File: config.mk
export PLATFORM = asap7
export DESIGN_NAME = tag_stream_arbiter
export DESIGN_NICKNAME = d
export VERILOG_FILES = /design/src/rtl/tag_stream_arbiter.sv
export SDC_FILE = /design/constraint.sdc
export NUM_CORES = 1
export LEC_CHECK = 0
export ABC_AREA = 1
export CORE_MARGIN = 2.5
export CORE_UTILIZATION = 60
export CORNER = TC
export DETAILED_ROUTE_END_ITERATION = 8
export DONT_BUFFER_PORTS = 1
export PLACE_DENSITY = 0.89
export SETUP_SLACK_MARGIN = 5.0
export SLEW_MARGIN = 40
export SYNTH_ARGS = -nofsm -noshare
export SYNTH_HDL_FRONTEND = slang
export SYNTH_SLANG_ARGS = --single-unit
File: constraint.sdc
# times in ps, capacitances in fF
create_clock -name clk -period 590 [get_ports clk]
set_clock_uncertainty 10 [all_clocks]
set_input_delay 59 -clock clk [delete_from_list [all_inputs] [get_ports clk]]
set_output_delay 59 -clock clk [all_outputs]
set_load 1 [all_outputs]
File: src/rtl/tag_stream_arbiter.sv
// -----------------------------------------------------------------------------
// tag_stream_arbiter
//
// Merges NUM_INPUTS AXI-Stream tag sources (live tagger stream, replay, test
// pattern generators) into one AXI-Stream output. Arbitration is round-robin
// at packet granularity: once a source is granted it owns the output until its
// tlast beat handshakes, so packets are never interleaved and tuser (the wrap
// count) stays attached to the right packet.
//
// Optional feature macro: TAG_ARB_WATCHDOG_EN
//   When defined, a granted source that stops offering data for
//   WATCHDOG_CYCLES consecutive cycles is cut off: a sticky timeout_err is
//   raised and a single empty closing beat (tlast=1, tkeep=0, tdata=0,
//   tuser=last forwarded tuser) is emitted so the downstream packet framing
//   stays intact. When undefined, timeout_err is tied low and a grant is
//   held for as long as the source takes.
//
// Ports:
//   clk, rst           single clock, synchronous active-high reset
//   s_axis_*           NUM_INPUTS slave streams, source i in slice i
//   m_axis_*           merged master stream (zero-latency mux of the owner)
//   grant_valid        a source currently owns the output
//   grant_idx          index of the owning source
//   pkt_count          packets completed on the master side (wrapping)
//   timeout_err        sticky watchdog flag
// -----------------------------------------------------------------------------
module tag_stream_arbiter #(
  parameter int NUM_INPUTS      = 2,
  parameter int DATA_WIDTH      = 32,
  parameter int KEEP_WIDTH      = (DATA_WIDTH + 7) / 8,
  parameter int USER_WIDTH      = 32,
  parameter int WATCHDOG_CYCLES = 1024
) (
  input  logic                             clk,
  input  logic                             rst,
  input  logic [NUM_INPUTS-1:0]            s_axis_tvalid,
  output logic [NUM_INPUTS-1:0]            s_axis_tready,
  input  logic [NUM_INPUTS*DATA_WIDTH-1:0] s_axis_tdata,
  input  logic [NUM_INPUTS-1:0]            s_axis_tlast,
  input  logic [NUM_INPUTS*KEEP_WIDTH-1:0] s_axis_tkeep,
  input  logic [NUM_INPUTS*USER_WIDTH-1:0] s_axis_tuser,
  output logic                             m_axis_tvalid,
  input  logic                             m_axis_tready,
  output logic [DATA_WIDTH-1:0]            m_axis_tdata,
  output logic                             m_axis_tlast,
  output logic [KEEP_WIDTH-1:0]            m_axis_tkeep,
  output logic [USER_WIDTH-1:0]            m_axis_tuser,
  output logic                             grant_valid,
  output logic [3:0]                       grant_idx,
  output logic [31:0]                      pkt_count,
  output logic                             timeout_err
);

  // Elaboration-time parameter sanity checks.
  if (NUM_INPUTS < 1 || NUM_INPUTS > 16) begin : g_num_inputs_check
    $error("tag_stream_arbiter: NUM_INPUTS must be in 1..16");
  end
  if (WATCHDOG_CYCLES < 2) begin : g_watchdog_check
    $error("tag_stream_arbiter: WATCHDOG_CYCLES must be >= 2");
  end

  localparam logic [4:0] NUM_IN5 = 5'(NUM_INPUTS);

  typedef enum logic [1:0] {
    ST_IDLE  = 2'd0,
    ST_BUSY  = 2'd1
`ifdef TAG_ARB_WATCHDOG_EN
    ,
    ST_FLUSH = 2'd2
`endif
  } state_t;

  state_t      state_q, state_d;
  logic [3:0]  rr_ptr_q, rr_ptr_d;
  logic [3:0]  grant_idx_q, grant_idx_d;
  logic        grant_valid_q, grant_valid_d;
  logic [31:0] pkt_count_q, pkt_count_d;

`ifdef TAG_ARB_WATCHDOG_EN
  localparam int WD_W = $clog2(WATCHDOG_CYCLES + 1);
  logic [WD_W-1:0]       wd_cnt_q, wd_cnt_d;
  logic                  timeout_err_q, timeout_err_d;
  logic [USER_WIDTH-1:0] last_tuser_q, last_tuser_d;
`endif

  logic                  search_hit;
  logic [3:0]            search_winner;
  logic [4:0]            cand;
  logic                  sel_valid, sel_last;
  logic [DATA_WIDTH-1:0] sel_data;
  logic [KEEP_WIDTH-1:0] sel_keep;
  logic [USER_WIDTH-1:0] sel_user;
  logic                  busy, in_flush, m_hs;
  logic [3:0]            next_ptr;

  // Round-robin search: walk the sources starting at rr_ptr, wrapping
  // modulo NUM_INPUTS, and take the first one offering data. The candidate
  // index never needs more than one wrap since rr_ptr < NUM_INPUTS.
  always_comb begin
    search_hit    = 1'b0;
    search_winner = rr_ptr_q;
    cand          = '0;
    for (int k = 0; k < NUM_INPUTS; k++) begin
      cand = {1'b0, rr_ptr_q} + 5'(k);
      if (cand >= NUM_IN5) cand = cand - NUM_IN5;
      for (int j = 0; j < NUM_INPUTS; j++) begin
        if (!search_hit && cand == 5'(j) && s_axis_tvalid[j]) begin
          search_hit    = 1'b1;
          search_winner = 4'(j);
        end
      end
    end
  end

  // Select the granted source's stream signals. A one-hot compare loop keeps
  // the index width independent of NUM_INPUTS.
  always_comb begin
    sel_valid = 1'b0;
    sel_last  = 1'b0;
    sel_data  = '0;
    sel_keep  = '0;
    sel_user  = '0;
    for (int i = 0; i < NUM_INPUTS; i++) begin
      if (grant_idx_q == 4'(i)) begin
        sel_valid = s_axis_tvalid[i];
        sel_last  = s_axis_tlast[i];
        sel_data  = s_axis_tdata[i*DATA_WIDTH +: DATA_WIDTH];
        sel_keep  = s_axis_tkeep[i*KEEP_WIDTH +: KEEP_WIDTH];
        sel_user  = s_axis_tuser[i*USER_WIDTH +: USER_WIDTH];
      end
    end
  end

  // Output side. In BUSY the master mirrors the owner with zero latency and
  // only the owner sees m_axis_tready. Reset gates every handshake so a
  // packet in flight is dropped on the spot rather than closed.
  always_comb begin
    busy = (state_q == ST_BUSY);
`ifdef TAG_ARB_WATCHDOG_EN
    in_flush = (state_q == ST_FLUSH);
`else
    in_flush = 1'b0;
`endif
    m_axis_tvalid = ~rst & ((busy & sel_valid) | in_flush);
    m_axis_tdata  = busy ? sel_data : '0;
    m_axis_tlast  = busy ? sel_last : in_flush;
    m_axis_tkeep  = busy ? sel_keep : '0;
`ifdef TAG_ARB_WATCHDOG_EN
    m_axis_tuser  = busy ? sel_user : (in_flush ? last_tuser_q : '0);
`else
    m_axis_tuser  = busy ? sel_user : '0;
`endif
    s_axis_tready = '0;
    for (int i = 0; i < NUM_INPUTS; i++) begin
      s_axis_tready[i] = ~rst & busy & (grant_idx_q == 4'(i)) & m_axis_tready;
    end
  end

  assign m_hs     = m_axis_tvalid & m_axis_tready;
  assign next_ptr = (grant_idx_q == 4'(NUM_INPUTS - 1)) ? 4'd0 : grant_idx_q + 4'd1;

  // Next-state logic. A packet ends (normally or via the flush beat) by
  // bumping pkt_count, moving rr_ptr past the owner and dropping the grant,
  // which guarantees one idle bubble before the next grant.
  always_comb begin
    state_d       = state_q;
    rr_ptr_d      = rr_ptr_q;
    grant_idx_d   = grant_idx_q;
    grant_valid_d = grant_valid_q;
    pkt_count_d   = pkt_count_q;
`ifdef TAG_ARB_WATCHDOG_EN
    wd_cnt_d      = wd_cnt_q;
    timeout_err_d = timeout_err_q;
    last_tuser_d  = last_tuser_q;
`endif
    case (state_q)
      ST_IDLE: begin
        if (search_hit) begin
          grant_idx_d   = search_winner;
          grant_valid_d = 1'b1;
          state_d       = ST_BUSY;
`ifdef TAG_ARB_WATCHDOG_EN
          wd_cnt_d      = '0;
`endif
        end
      end
      ST_BUSY: begin
`ifdef TAG_ARB_WATCHDOG_EN
        if (m_hs) last_tuser_d = sel_user;
        // Only a silent source counts as a stall; backpressure does not.
        if (sel_valid) begin
          wd_cnt_d = '0;
        end else if (wd_cnt_q == WD_W'(WATCHDOG_CYCLES - 1)) begin
          timeout_err_d = 1'b1;
          state_d       = ST_FLUSH;
        end else begin
          wd_cnt_d = wd_cnt_q + 1'b1;
        end
`endif
        if (m_hs && sel_last) begin
          pkt_count_d   = pkt_count_q + 32'd1;
          rr_ptr_d      = next_ptr;
          grant_valid_d = 1'b0;
          state_d       = ST_IDLE;
        end
      end
`ifdef TAG_ARB_WATCHDOG_EN
      ST_FLUSH: begin
        if (m_hs) begin
          pkt_count_d   = pkt_count_q + 32'd1;
          rr_ptr_d      = next_ptr;
          grant_valid_d = 1'b0;
          wd_cnt_d      = '0;
          state_d       = ST_IDLE;
        end
      end
`endif
      default: state_d = ST_IDLE;
    endcase
  end

  // State register; reset overrides every other event.
  always_ff @(posedge clk) begin
    if (rst) begin
      state_q       <= ST_IDLE;
      rr_ptr_q      <= '0;
      grant_idx_q   <= '0;
      grant_valid_q <= 1'b0;
      pkt_count_q   <= '0;
`ifdef TAG_ARB_WATCHDOG_EN
      wd_cnt_q      <= '0;
      timeout_err_q <= 1'b0;
      last_tuser_q  <= '0;
`endif
    end else begin
      state_q       <= state_d;
      rr_ptr_q      <= rr_ptr_d;
      grant_idx_q   <= grant_idx_d;
      grant_valid_q <= grant_valid_d;
      pkt_count_q   <= pkt_count_d;
`ifdef TAG_ARB_WATCHDOG_EN
      wd_cnt_q      <= wd_cnt_d;
      timeout_err_q <= timeout_err_d;
      last_tuser_q  <= last_tuser_d;
`endif
    end
  end

  assign grant_valid = grant_valid_q;
  assign grant_idx   = grant_idx_q;
  assign pkt_count   = pkt_count_q;
`ifdef TAG_ARB_WATCHDOG_EN
  assign timeout_err = timeout_err_q;
`else
  assign timeout_err = 1'b0;
`endif

endmodule

# Yosys cells after proc, flatten, opt, wreduce, memory -nomap -nowiden
# Cells that the tools add are included.
# word_totals
regBits,43
input_bits,143
elab_cells,78
# classes
n_addsub,5
order_cmp,2
n_eq_ne,6
n_mux,31
bitwise,9
n_reduce_logical,20
# op_table
cell,n
$mux 32,6
$add 32x1->32 const B,1
$mux 4,8
$mux 1,11
$eq 5x1->1 const B,2
$logic_not 5->1,2
$mux 5,2
$and 1x1->1,8
$logic_and 1x1->1,8
$reduce_and 2->1,3
$add 4x1->5 const B,1
$ge 5x2->1 const B,1
$sub 4x2->5 const B,1
$sub 5x2->5 const B,1
$add 4x1->4 const B,1
$eq 4x1->1 const B,1
$ge 4x2->1 const B,1
$logic_not 4->1,1
$mux 2,2
$pmux 2 s2,1
$logic_not 1->1,3
$reduce_and 3->1,1
$eq 2x1->1 const B,1
$logic_not 2->1,1
5 further kinds,5

# Depth between registers and ports, before layout
# Gate-level depths: netlist of the first run.
# logic_depth
word_depth,19
mapped_depth,10

# Worst setup path before layout of the first run
# OpenSTA, ideal clock, no wires.
# synth_path
path_type,register to output
startpoint,register grant_idx_q[1] (netlist: grant_idx[1])
endpoint,output port m_axis_tuser[12]
t_arrival_ps,239.8
required_time_ps,521.0
setup_slack_ps,281.2
path_stages_with_launch,7
cell_sequence,DFFHQNx1 > NAND2x1 > NOR2x1 > BUFx2 > BUFx2 > AO32x1 > AND2x2
# synth_via
elab_chain_len,4
# synth_rtl
item,line_no,source
"start, declared",75,"logic [3:0] grant_idx_q, grant_idx_d;"
"start signal, assigned",238,grant_idx_q <= grant_idx_d;
$logic_not 4->1,124,if (grant_idx_q == 4'(i)) begin
$mux 32,124,
$mux 32 *,124,
$mux 32 *,151,m_axis_tuser = busy ? sel_user : '0;
"end, declared",47,"output logic [USER_WIDTH-1:0] m_axis_tuser,"
# Mark *: on every way between the ends. The rest lies on a longest branch, timed or not.

# Worst setup path in the final report of the first run
# layout_path
startpoint,register grant_idx_q[1] (netlist: grant_idx[1])
endpoint,output port m_axis_tdata[9]
# layout_via
elab_chain_len,4
# layout_rtl
item,line_no,source
$logic_not 4->1,124,
$mux 32,124,
$mux 32 *,124,
$mux 32 *,145,m_axis_tdata = busy ? sel_data : '0;
"end, declared",44,"output logic [DATA_WIDTH-1:0] m_axis_tdata,"
# Marks and branches as above.

==> results_dict.tcl, run 1 <==
set metrics [dict create \
    post-route-drc-count 0 \
    crit_type "reg2out" \
    rows 36 \
    avgViaCountPerCell 8.25 \
    gp_congestion 0.583 \
    grt.total_usage_pct 9.90 \
    synth_ff_type "DFFHQNx1" \
    r2r_cells 7 \
    post_drt_wl_per_cell_um 3.31 \
    critPathMaxStageDelay_ps 78 \
    htreeDepth 2 \
    dp_hpwl_mm 1.69 \
    status "finished, final reports clean" \
    tightest_slew_ps 165 \
    cts.clk_slew.worst_paths_ps 42 \
    fillers 489 \
    vias 4882 \
    finalSetupViolCount 0 \
    drt_first_pass_iters 4 \
    post-route-min-period_ps 401 \
    clk_latency_ps 57 \
    cts_tree "done" \
    num_antenna_cells 0 \
    maxSlewHeadroom_pct 48.3 \
    fmax_mhz 2500 \
    fin_hold_ws_ps 4.88 \
    hold_depth 3 \
    required_ps 521 \
    hold_viol_final 0 \
    p_leak_uw 0.0463 \
    cts_setup_buffers 0 \
    syn2layout_area_growth_pct 0.245 \
    finalSetupTns_ps 0 \
    grt_max_degree 73 \
    cts.path.max_buffers 2 \
    async_reset_ff_share_pct 0 \
    worst_ep_arrival_time_ps 332 \
    maxSlewViolCount 0 \
    crit_fanout 69 \
    ant_nets 0 \
    routed_wl_mm 1.96 \
    grt_pass1_wl_mm 2.79 \
    dieHeight_um 14.9 \
    rsz0062_at_grt "no" \
    root_buffer "BUFx2" \
    p_sw_uw 70.5 \
    critical-path-slowest-cell "DFFHQNx1" \
    die-area_sq_um 223 \
    cts_buffers 5 \
    switching_share_pct 34.5 \
    nNetsFinal 662 \
    yosysSeqAreaShare_pct 20.1 \
    worstSetupEndpointType "output pin" \
    grt-ovfl-total 0 \
    start_util_pct 61.8 \
    cap_viol_max_count 0 \
    powerDensity_mw_per_mm2 3430 \
    clockPowerShare_pct 22.6 \
    synth_nets 688 \
    core_sq_um 96.1 \
    fin_crit_sh_pct 67.9 \
    ios 253 \
    grt_pass1_vias 4306 \
    drt_iter0_drc 307 \
    ir_worst_vdd_uv 1080 \
    p_int_uw 134 \
    critPathLaunchType "register" \
    yosysWarnings 1 \
    die_w_um 14.9 \
    synth.distinct_cells 28 \
    seq_power_share_pct 40.8 \
    power_frac_comb_pct 36.6 \
    synth-seq-cells 41 \
    drive_above_1_share_pct 24.6 \
    syn_avg_cell_area_sq_um 0.109 \
    cp_cell_sequence "NAND2x1 > NOR2x1 > BUFx3 > AO32x1 > AND2x2" \
    clock_sinks 41 \
    min_path_type "in2reg" \
    io_buffers 0 \
    syn_inst 545 \
    synth_area_sq_um 59.4 \
]
## flip-flops by register name, summed over array words and instances (netlist names)
name and flops:
rr_ptr_q 4, grant_valid 1, pkt_count 32, grant_idx 4
## layer usage
metal	track usage [%]	share of wire (%)	vias to the layer above	wire, um
M5	5.32	9.8	0	191
M6	0	0	0	0
M2	17.3	29	2470	558
M4	9.05	21	123	410
M1	-	-	1798	-
M3	17.6	41	491	796
M7	0	0	-	0
## final cells by class
type                            count  area (sq um)  share of cell area (%)
Multi-Input combinational cell    403          41.4                    69.5
Clock buffer                        6         0.569                   0.955
Tie cell                            1        0.0437                  0.0735
Tap cell                           72          2.10                    3.53
Timing Repair Buffer                8         0.671                    1.13
Sequential cell                    41          12.0                    20.1
Clock inverter                      2         0.146                   0.245
Inverter                           59          2.68                    4.51
## critical path, delay by kind of cell (launching register included)
family / cells / cell delay [ps]
DFF: 1 / 78
and+or+nand+nor: 3 / 76
AOI/OAI and AO/OA: 1 / 56
buffers and inverters: 1 / 55
## kinds of logic after synthesis
| family | synth area share [%] |
|---|---|
| DFF | 20.1 |
| and+or+nand+nor | 41.4 |
| xor gates and xnor gates | 2.16 |
| other | 0.0736 |
| AOI/OAI and AO/OA | 26.1 |
| buffers and inverters | 10.1 |
## layout by cell type, fill, tap and decap left out
cell | synthesis | final
AND3x1 | 10 | 10
INVx1 | 57 | 56
NOR2x1 | 74 | 74
BUFx10 | 0 | 1
XOR2x2 | 8 | 8
BUFx2 | 36 | 7
DFFHQNx1 | 41 | 41
AND3x4 | 3 | 3
NAND3x1 | 4 | 4
AND2x2 | 81 | 81
INVx4 | 2 | 2
AO32x1 | 68 | 68
OA211x2 | 1 | 1
OR3x1 | 3 | 3
AND4x1 | 2 | 2
TIELOx1 | 1 | 1
OAI21x1 | 18 | 18
INVx2 | 0 | 1
OR4x1 | 1 | 1
BUFx3 | 2 | 6
AO21x1 | 11 | 11
AND5x1 | 1 | 1
AOI21x1 | 27 | 27
NAND2x2 | 2 | 2
NOR2x2 | 2 | 2
INVx3 | 0 | 2
NAND2x1 | 60 | 60
NOR3x1 | 15 | 15
OA21x2 | 12 | 12
## synthesized netlist by cell type (3+ instances only)
cell / number / area, sq um
NOR3x1: 15 / 2.41
AO21x1: 11 / 0.962
NOR2x1: 74 / 6.47
AO32x1: 68 / 7.93
AND3x1: 10 / 0.875
XOR2x2: 8 / 1.28
NAND3x1: 4 / 0.642
DFFHQNx1: 41 / 12.0
NAND2x1: 60 / 5.25
INVx1: 57 / 2.49
AND3x4: 3 / 0.612
OA21x2: 12 / 1.22
AOI21x1: 27 / 3.15
OAI21x1: 18 / 2.10
OR3x1: 3 / 0.262
AND2x2: 81 / 7.09
BUFx2: 36 / 2.62
## metrics by stage
| step | setup slack [ps] | power, uW | cell area [sq um] | utilization (%) | cells |
|---|---|---|---|---|---|
| 2_1_floorplan | 281 | 157 | 59.4 | - | 545 |
| 3_3_place_gp | 222 | 159 | 58.7 | 61.1 | 582 |
| 3_5_place_dp | 213 | 161 | 58.7 | 61.1 | 582 |
| 4_1_cts | 193 | 205 | 59.5 | 62.0 | 592 |
| 5_1_grt | 175 | 211 | 59.5 | 62.0 | 592 |
| 6_report | 189 | 204 | 59.5 | 62.0 | 592 |
## worst paths after layout
path	start	end	slack, ps
hold / removal	s_axis_tvalid[1]	grant_idx[0]	5
setup reg to reg	grant_idx[1]	pkt_count[1]	199
setup / recovery	grant_idx[1]	m_axis_tdata[9]	189
hold reg to reg	pkt_count[22]	pkt_count[22]	53
## repair_timing
action                                 in CTS  in global routing
hold buffers                                2                  0
gates resized for setup                     0                  0
endpoints found under the hold margin      21                  0
## power by group through the flow
stage	registers, uW	logic (uW)	clock network (uW)
after global routing	83.3	78.8	49.0
final	83.3	74.8	46.1
after CTS	83.3	75.3	46.2
after floorplan	87.0	70.1	0
after detailed placement	87.1	73.8	0
after global placement	87.1	72.2	0
Power figures use the tool's default switching activity.
==> inputs of run 2 (changes only) <==
Clock period 590 ps to 400 ps, I/O delays scaled along.
==> run 2 against run 1 <==
Power grew 64%. Via count shrank 0.39%. Setup slack lost 180 ps. Worst hold slack gained 0.68 ps. Die area is the same. Register-to-register slack lost 160 ps. Sequential share of layout area shrank 0.23 points. Sequential power grew 48%. Core utilization grew 0.73 points. Largest cell class unchanged. Largest power group unchanged. Highest routed layer unchanged.
==> results_dict.tcl, run 2 (synthesis gave the netlist of run 1 again) <==
set metrics [dict create \
    status "finished, final reports clean" \
    rows 36 \
    routed_wl_mm 1.93 \
    p_leak_uw 0.0477 \
    clock_sinks 41 \
    gp_congestion 0.563 \
    maxSlewViolCount 0 \
    post_drt_wl_per_cell_um 3.26 \
    finalSetupViolCount 0 \
    grt.total_usage_pct 9.84 \
    cts_tree "done" \
    critical-path-slowest-cell "DFFHQNx1" \
    ir_worst_vdd_uv 1800 \
    cts_hold_repair.buffers 2 \
    crit_type "reg2out" \
    cts-resized-gates 0 \
    syn2layout_area_growth_pct 1.42 \
    grt-ovfl-total 0 \
    worst_ep_arrival_time_ps 336 \
    layout_commonest_cell "AND2x2" \
    avgViaCountPerCell 8.20 \
    post-route-drc-count 0 \
    drive_above_1_share_pct 24.8 \
    cp_cell_sequence "NAND2x1 > NOR2x1 > BUFx3 > AO32x1 > AND2x2" \
    crit_fanout 69 \
    start_util_pct 61.8 \
    io_buffers 0 \
    die-area_sq_um 223 \
    finalSetupTns_ps 0 \
    post-route-min-period_ps 386 \
    htreeDepth 2 \
    grt_pass1_wl_mm 2.80 \
    fin_crit_sh_pct 96.5 \
    hold_viol_final 0 \
    grt_pass1_vias 4366 \
    rsz0062_at_grt "no" \
    grt_max_degree 73 \
    dp_hpwl_mm 1.67 \
    final_cell_mix "AND2x2 (81), NOR2x1 (74), AO32x1 (68)" \
    path_buf_inv 1 \
    ant_nets 0 \
    cts_setup_buffers 0 \
    cts.clk_slew.worst_paths_ps 41 \
    num_antenna_cells 0 \
    ios 253 \
    required_ps 350 \
    drt_first_pass_iters 4 \
    drt_iter0_drc 265 \
    core_sq_um 96.1 \
    die_w_um 14.9 \
    crit_family "flip-flops" \
    powerDensity_mw_per_mm2 5540 \
    vias 4863 \
    fin_hold_ws_ps 5.56 \
    worstSetupEndpointType "output pin" \
    cts_buffers 5 \
    critPathMaxStageDelay_ps 78 \
    critPathLaunchType "register" \
    cts.path.max_buffers 2 \
    cap_viol_max_count 0 \
    dieHeight_um 14.9 \
    root_buffer "BUFx2" \
    clk_latency_ps 56 \
    min_path_type "in2reg" \
    nNetsFinal 663 \
    largest_reg_flops 32 \
    maxSlewHeadroom_pct 51.5 \
    fmax_mhz 2590 \
    tightest_slew_ps 155 \
]
## run 2: cell types whose count changed in the layout (fill, tap and decap cells not counted)
cell    before  now
BUFx24       0    1
BUFx3        6    5
INVx3        2    0
BUFx6f       0    2
BUFx10       1    2
## run 2: final timing paths
| kind | slack (ps) | end | cells past startpoint | from |
|---|---|---|---|---|
| worst min-delay path | 6 | grant_idx[0] | 4 | s_axis_tvalid[1] |
| worst max-delay path | 14 | m_axis_tdata[9] | 5 | grant_idx[1] |
| worst max register to register | 41 | pkt_count[27] | 7 | grant_idx[1] |
| worst min register to register | 52 | rr_ptr_q[0] | 1 | rr_ptr_q[0] |
## run 2: layout make-up
type,count,area (sq um)
well taps,72,2.10
fillers,439,35.8
tie cells,1,0.0437
flip-flops and latches,41,12.0
multi-input cells,403,41.4
inverters,59,2.68
clock buffers,8,1.21
repair buffers,9,0.875
## run 2: per-stage QoR
stage / util (%) / setup slack (ps) / total power (uW) / instance area, sq um / instances
2_1_floorplan: - / 103 / 232 / 59.4 / 545
3_3_place_gp: 61.3 / 58.0 / 235 / 58.9 / 583
3_5_place_dp: 61.3 / 50.2 / 237 / 58.9 / 583
4_1_cts: 62.7 / 22.6 / 335 / 60.2 / 593
5_1_grt: 62.7 / 5.99 / 344 / 60.2 / 593
6_report: 62.7 / 13.8 / 334 / 60.2 / 593
## run 2: metal layers
layer | vias up | wire [um] | GRT usage [%]
M3 | 457 | 762 | 17.1
M4 | 113 | 395 | 8.85
M1 | 1800 | - | -
M5 | 0 | 202 | 5.51
M2 | 2493 | 571 | 17.5
M7 | - | 0 | 0
M6 | 0 | 0 | 0
## run 2: tightest hold or removal path, delay by kind of cell
| family | cells | cell delay [ps] |
|---|---|---|
| buffers and inverters | 1 | 16 |
| and+or+nand+nor | 1 | 8 |
| AOI/OAI and AO/OA | 2 | 28 |
## run 2: power by group
group          total (uW)  internal, uW  switching, uW
Sequential            123           122           1.23
Combinational         110          50.3           59.9
Clock                 101          58.3           42.6
==> inputs of run 3 (changes only) <==
Clock period 400 ps to 490 ps, I/O delays scaled along.
==> run 3 against run 2 <==
Global-route usage increased by 0.26 points. First-iteration DRC count increased by 37%. Via count rose by 2.9%. Die area unchanged. Final cell count fell by 0.17%. Worst hold slack better by 7.7 ps. Combinational power shrank 18%. Critical path depth increased by 1. Sequential share of layout area rose by 0.067 points. Non-clock buffer count decreased by 1. Critical path type is now reg2reg. Largest cell class unchanged.
==> results_dict.tcl, run 3 (synthesis gave the netlist of run 1 again) <==
set metrics [dict create \
    critPathLaunchType "register" \
    cp_cell_sequence "NAND2x1 > NOR3x1 > OAI21x1 > NOR2x2 > INVx4 > AND3x4" \
    htreeDepth 2 \
    grt_pass1_wl_mm 2.85 \
    reg2reg_to "rr_ptr_q[3]" \
    dp_hpwl_mm 1.70 \
    drt_first_pass_iters 4 \
    r2r_cells 6 \
    p_total_uw 273 \
    root_buffer "BUFx2" \
    maxSlewHeadroom_pct 44.1 \
    routed_wl_mm 2.01 \
    wl_m2_um 578 \
    layout_commonest_cell "AND2x2" \
    grt_pass1_vias 4469 \
    finalSetupViolCount 0 \
    critPathMaxStageDelay_ps 79 \
    rows 36 \
    hold_depth 3 \
    hold_start "s_axis_tvalid[1]" \
    worstSetupEndpointType "register" \
    nNetsFinal 662 \
    clockPowerShare_pct 30.3 \
    power_frac_comb_pct 33.0 \
    clock_sinks 41 \
    p_leak_uw 0.0471 \
    cts_buffers 5 \
    final_cell_mix "AND2x2 (81), NOR2x1 (74), AO32x1 (68)" \
    maxSlewViolCount 0 \
    cap_viol_max_count 0 \
    grt-ovfl-total 0 \
    vias 5005 \
    powerDensity_mw_per_mm2 4550 \
    tightest_slew_ps 179 \
    core_sq_um 96.1 \
    fin_crit_sh_pct 80.6 \
    largest_reg_flops 32 \
    crit_fanout 35 \
    rsz0062_at_grt "no" \
    cts_tree "done" \
    whs_endpoint "grant_valid" \
    drive_above_1_share_pct 24.6 \
    grt_max_degree 73 \
    hold_viol_final 0 \
    ir_worst_vdd_uv 1580 \
    clk_latency_ps 56 \
    syn2layout_area_growth_pct 1.08 \
    worst_ep_arrival_time_ps 429 \
    ios 253 \
    cts.clk_slew.worst_paths_ps 41 \
    post-route-drc-count 0 \
    critical-path-slowest-cell "NOR2x2" \
    post_drt_wl_per_cell_um 3.40 \
    r2r_slack_ps 95 \
    fmax_mhz 2530 \
    wl_m4_um 412 \
    required_ps 525 \
    status "finished, final reports clean" \
    drt_iter0_drc 364 \
    cts.path.max_buffers 2 \
    gp_congestion 0.556 \
    crit_type "reg2reg" \
    seq_power_share_pct 36.7 \
    num_antenna_cells 0 \
    min_path_type "in2reg" \
    finalSetupTns_ps 0 \
    switching_share_pct 31.2 \
    worstReg2RegStart "grant_idx[1]" \
    ant_nets 0 \
    die_w_um 14.9 \
    post-route-min-period_ps 395 \
    p_int_uw 188 \
    p_sw_uw 85.3 \
    io_buffers 0 \
    grt.total_usage_pct 10.1 \
    dr_wl_m3_um 833 \
    start_util_pct 61.8 \
    die-area_sq_um 223 \
    dieHeight_um 14.9 \
    avgViaCountPerCell 8.45 \
]
-- run 3: what timing repair did --
action | in CTS | in global routing
hold endpoints to repair | 24 | 0
gates resized for setup | 0 | 0
setup buffers | 0 | 0
hold buffers | 2 | 0
-- run 3: worst max path at each step --
stage                             from               end  slack [ps]  depth (start not counted)
after floorplan           grant_idx[1]  m_axis_tuser[12]         191                          6
after global placement    grant_idx[1]       rr_ptr_q[3]         109                          6
after detailed placement  grant_idx[1]       rr_ptr_q[3]         101                          6
after CTS                 grant_idx[1]     pkt_count[19]          98                          7
after global routing      grant_idx[1]     pkt_count[19]          82                          7
final                     grant_idx[1]       rr_ptr_q[3]          95                          6
-- run 3: layout make-up --
class | instances | area [sq um]
multi-input combinational | 403 | 41.4
tie | 1 | 0.0437
sequential | 41 | 12.0
fill | 484 | 36.0
tap | 72 | 2.10
inverter | 59 | 2.68
timing repair buffer | 8 | 0.671
clock buffer | 8 | 1.21
-- run 3: worst max-delay path: cells and delay by family, from the launching register on --
| kind | cells | cell delay (ps) |
|---|---|---|
| compound gates | 1 | 37 |
| buf+inv | 1 | 67 |
| flops | 1 | 78 |
| simple gates | 4 | 181 |
-- run 3: per-layer routing --
metal	up-vias	global-route usage, %	share of wire [%]
M1	1798	-	-
M2	2496	18.0	29
M3	590	18.7	41
M4	119	8.29	20
M5	2	5.03	9.3
M6	0	0	0
M7	-	0	0
-- run 3: power groups by stage --
stage               Combinational, uW  Clock [uW]  Sequential (uW)
detailed placement               88.8           0              105
global placement                 86.9           0              105
finish                           90.1        82.7              100
CTS                              90.6        82.9              100
global route                     95.0        85.6              100
floorplan                        84.4           0              105
-- run 3: stage by stage --
step	instance area (sq um)	utilization, %	cells	hold WS [ps]	setup WS (ps)
after detailed placement	58.7	61.1	582	40.3	101
after CTS	60.0	62.5	592	11.8	97.7
after floorplan	59.4	-	545	50.0	191
after global routing	60.0	62.5	592	12.8	82.5
final	60.0	62.5	592	13.3	95.3
after global placement	58.7	61.1	582	40.5	109
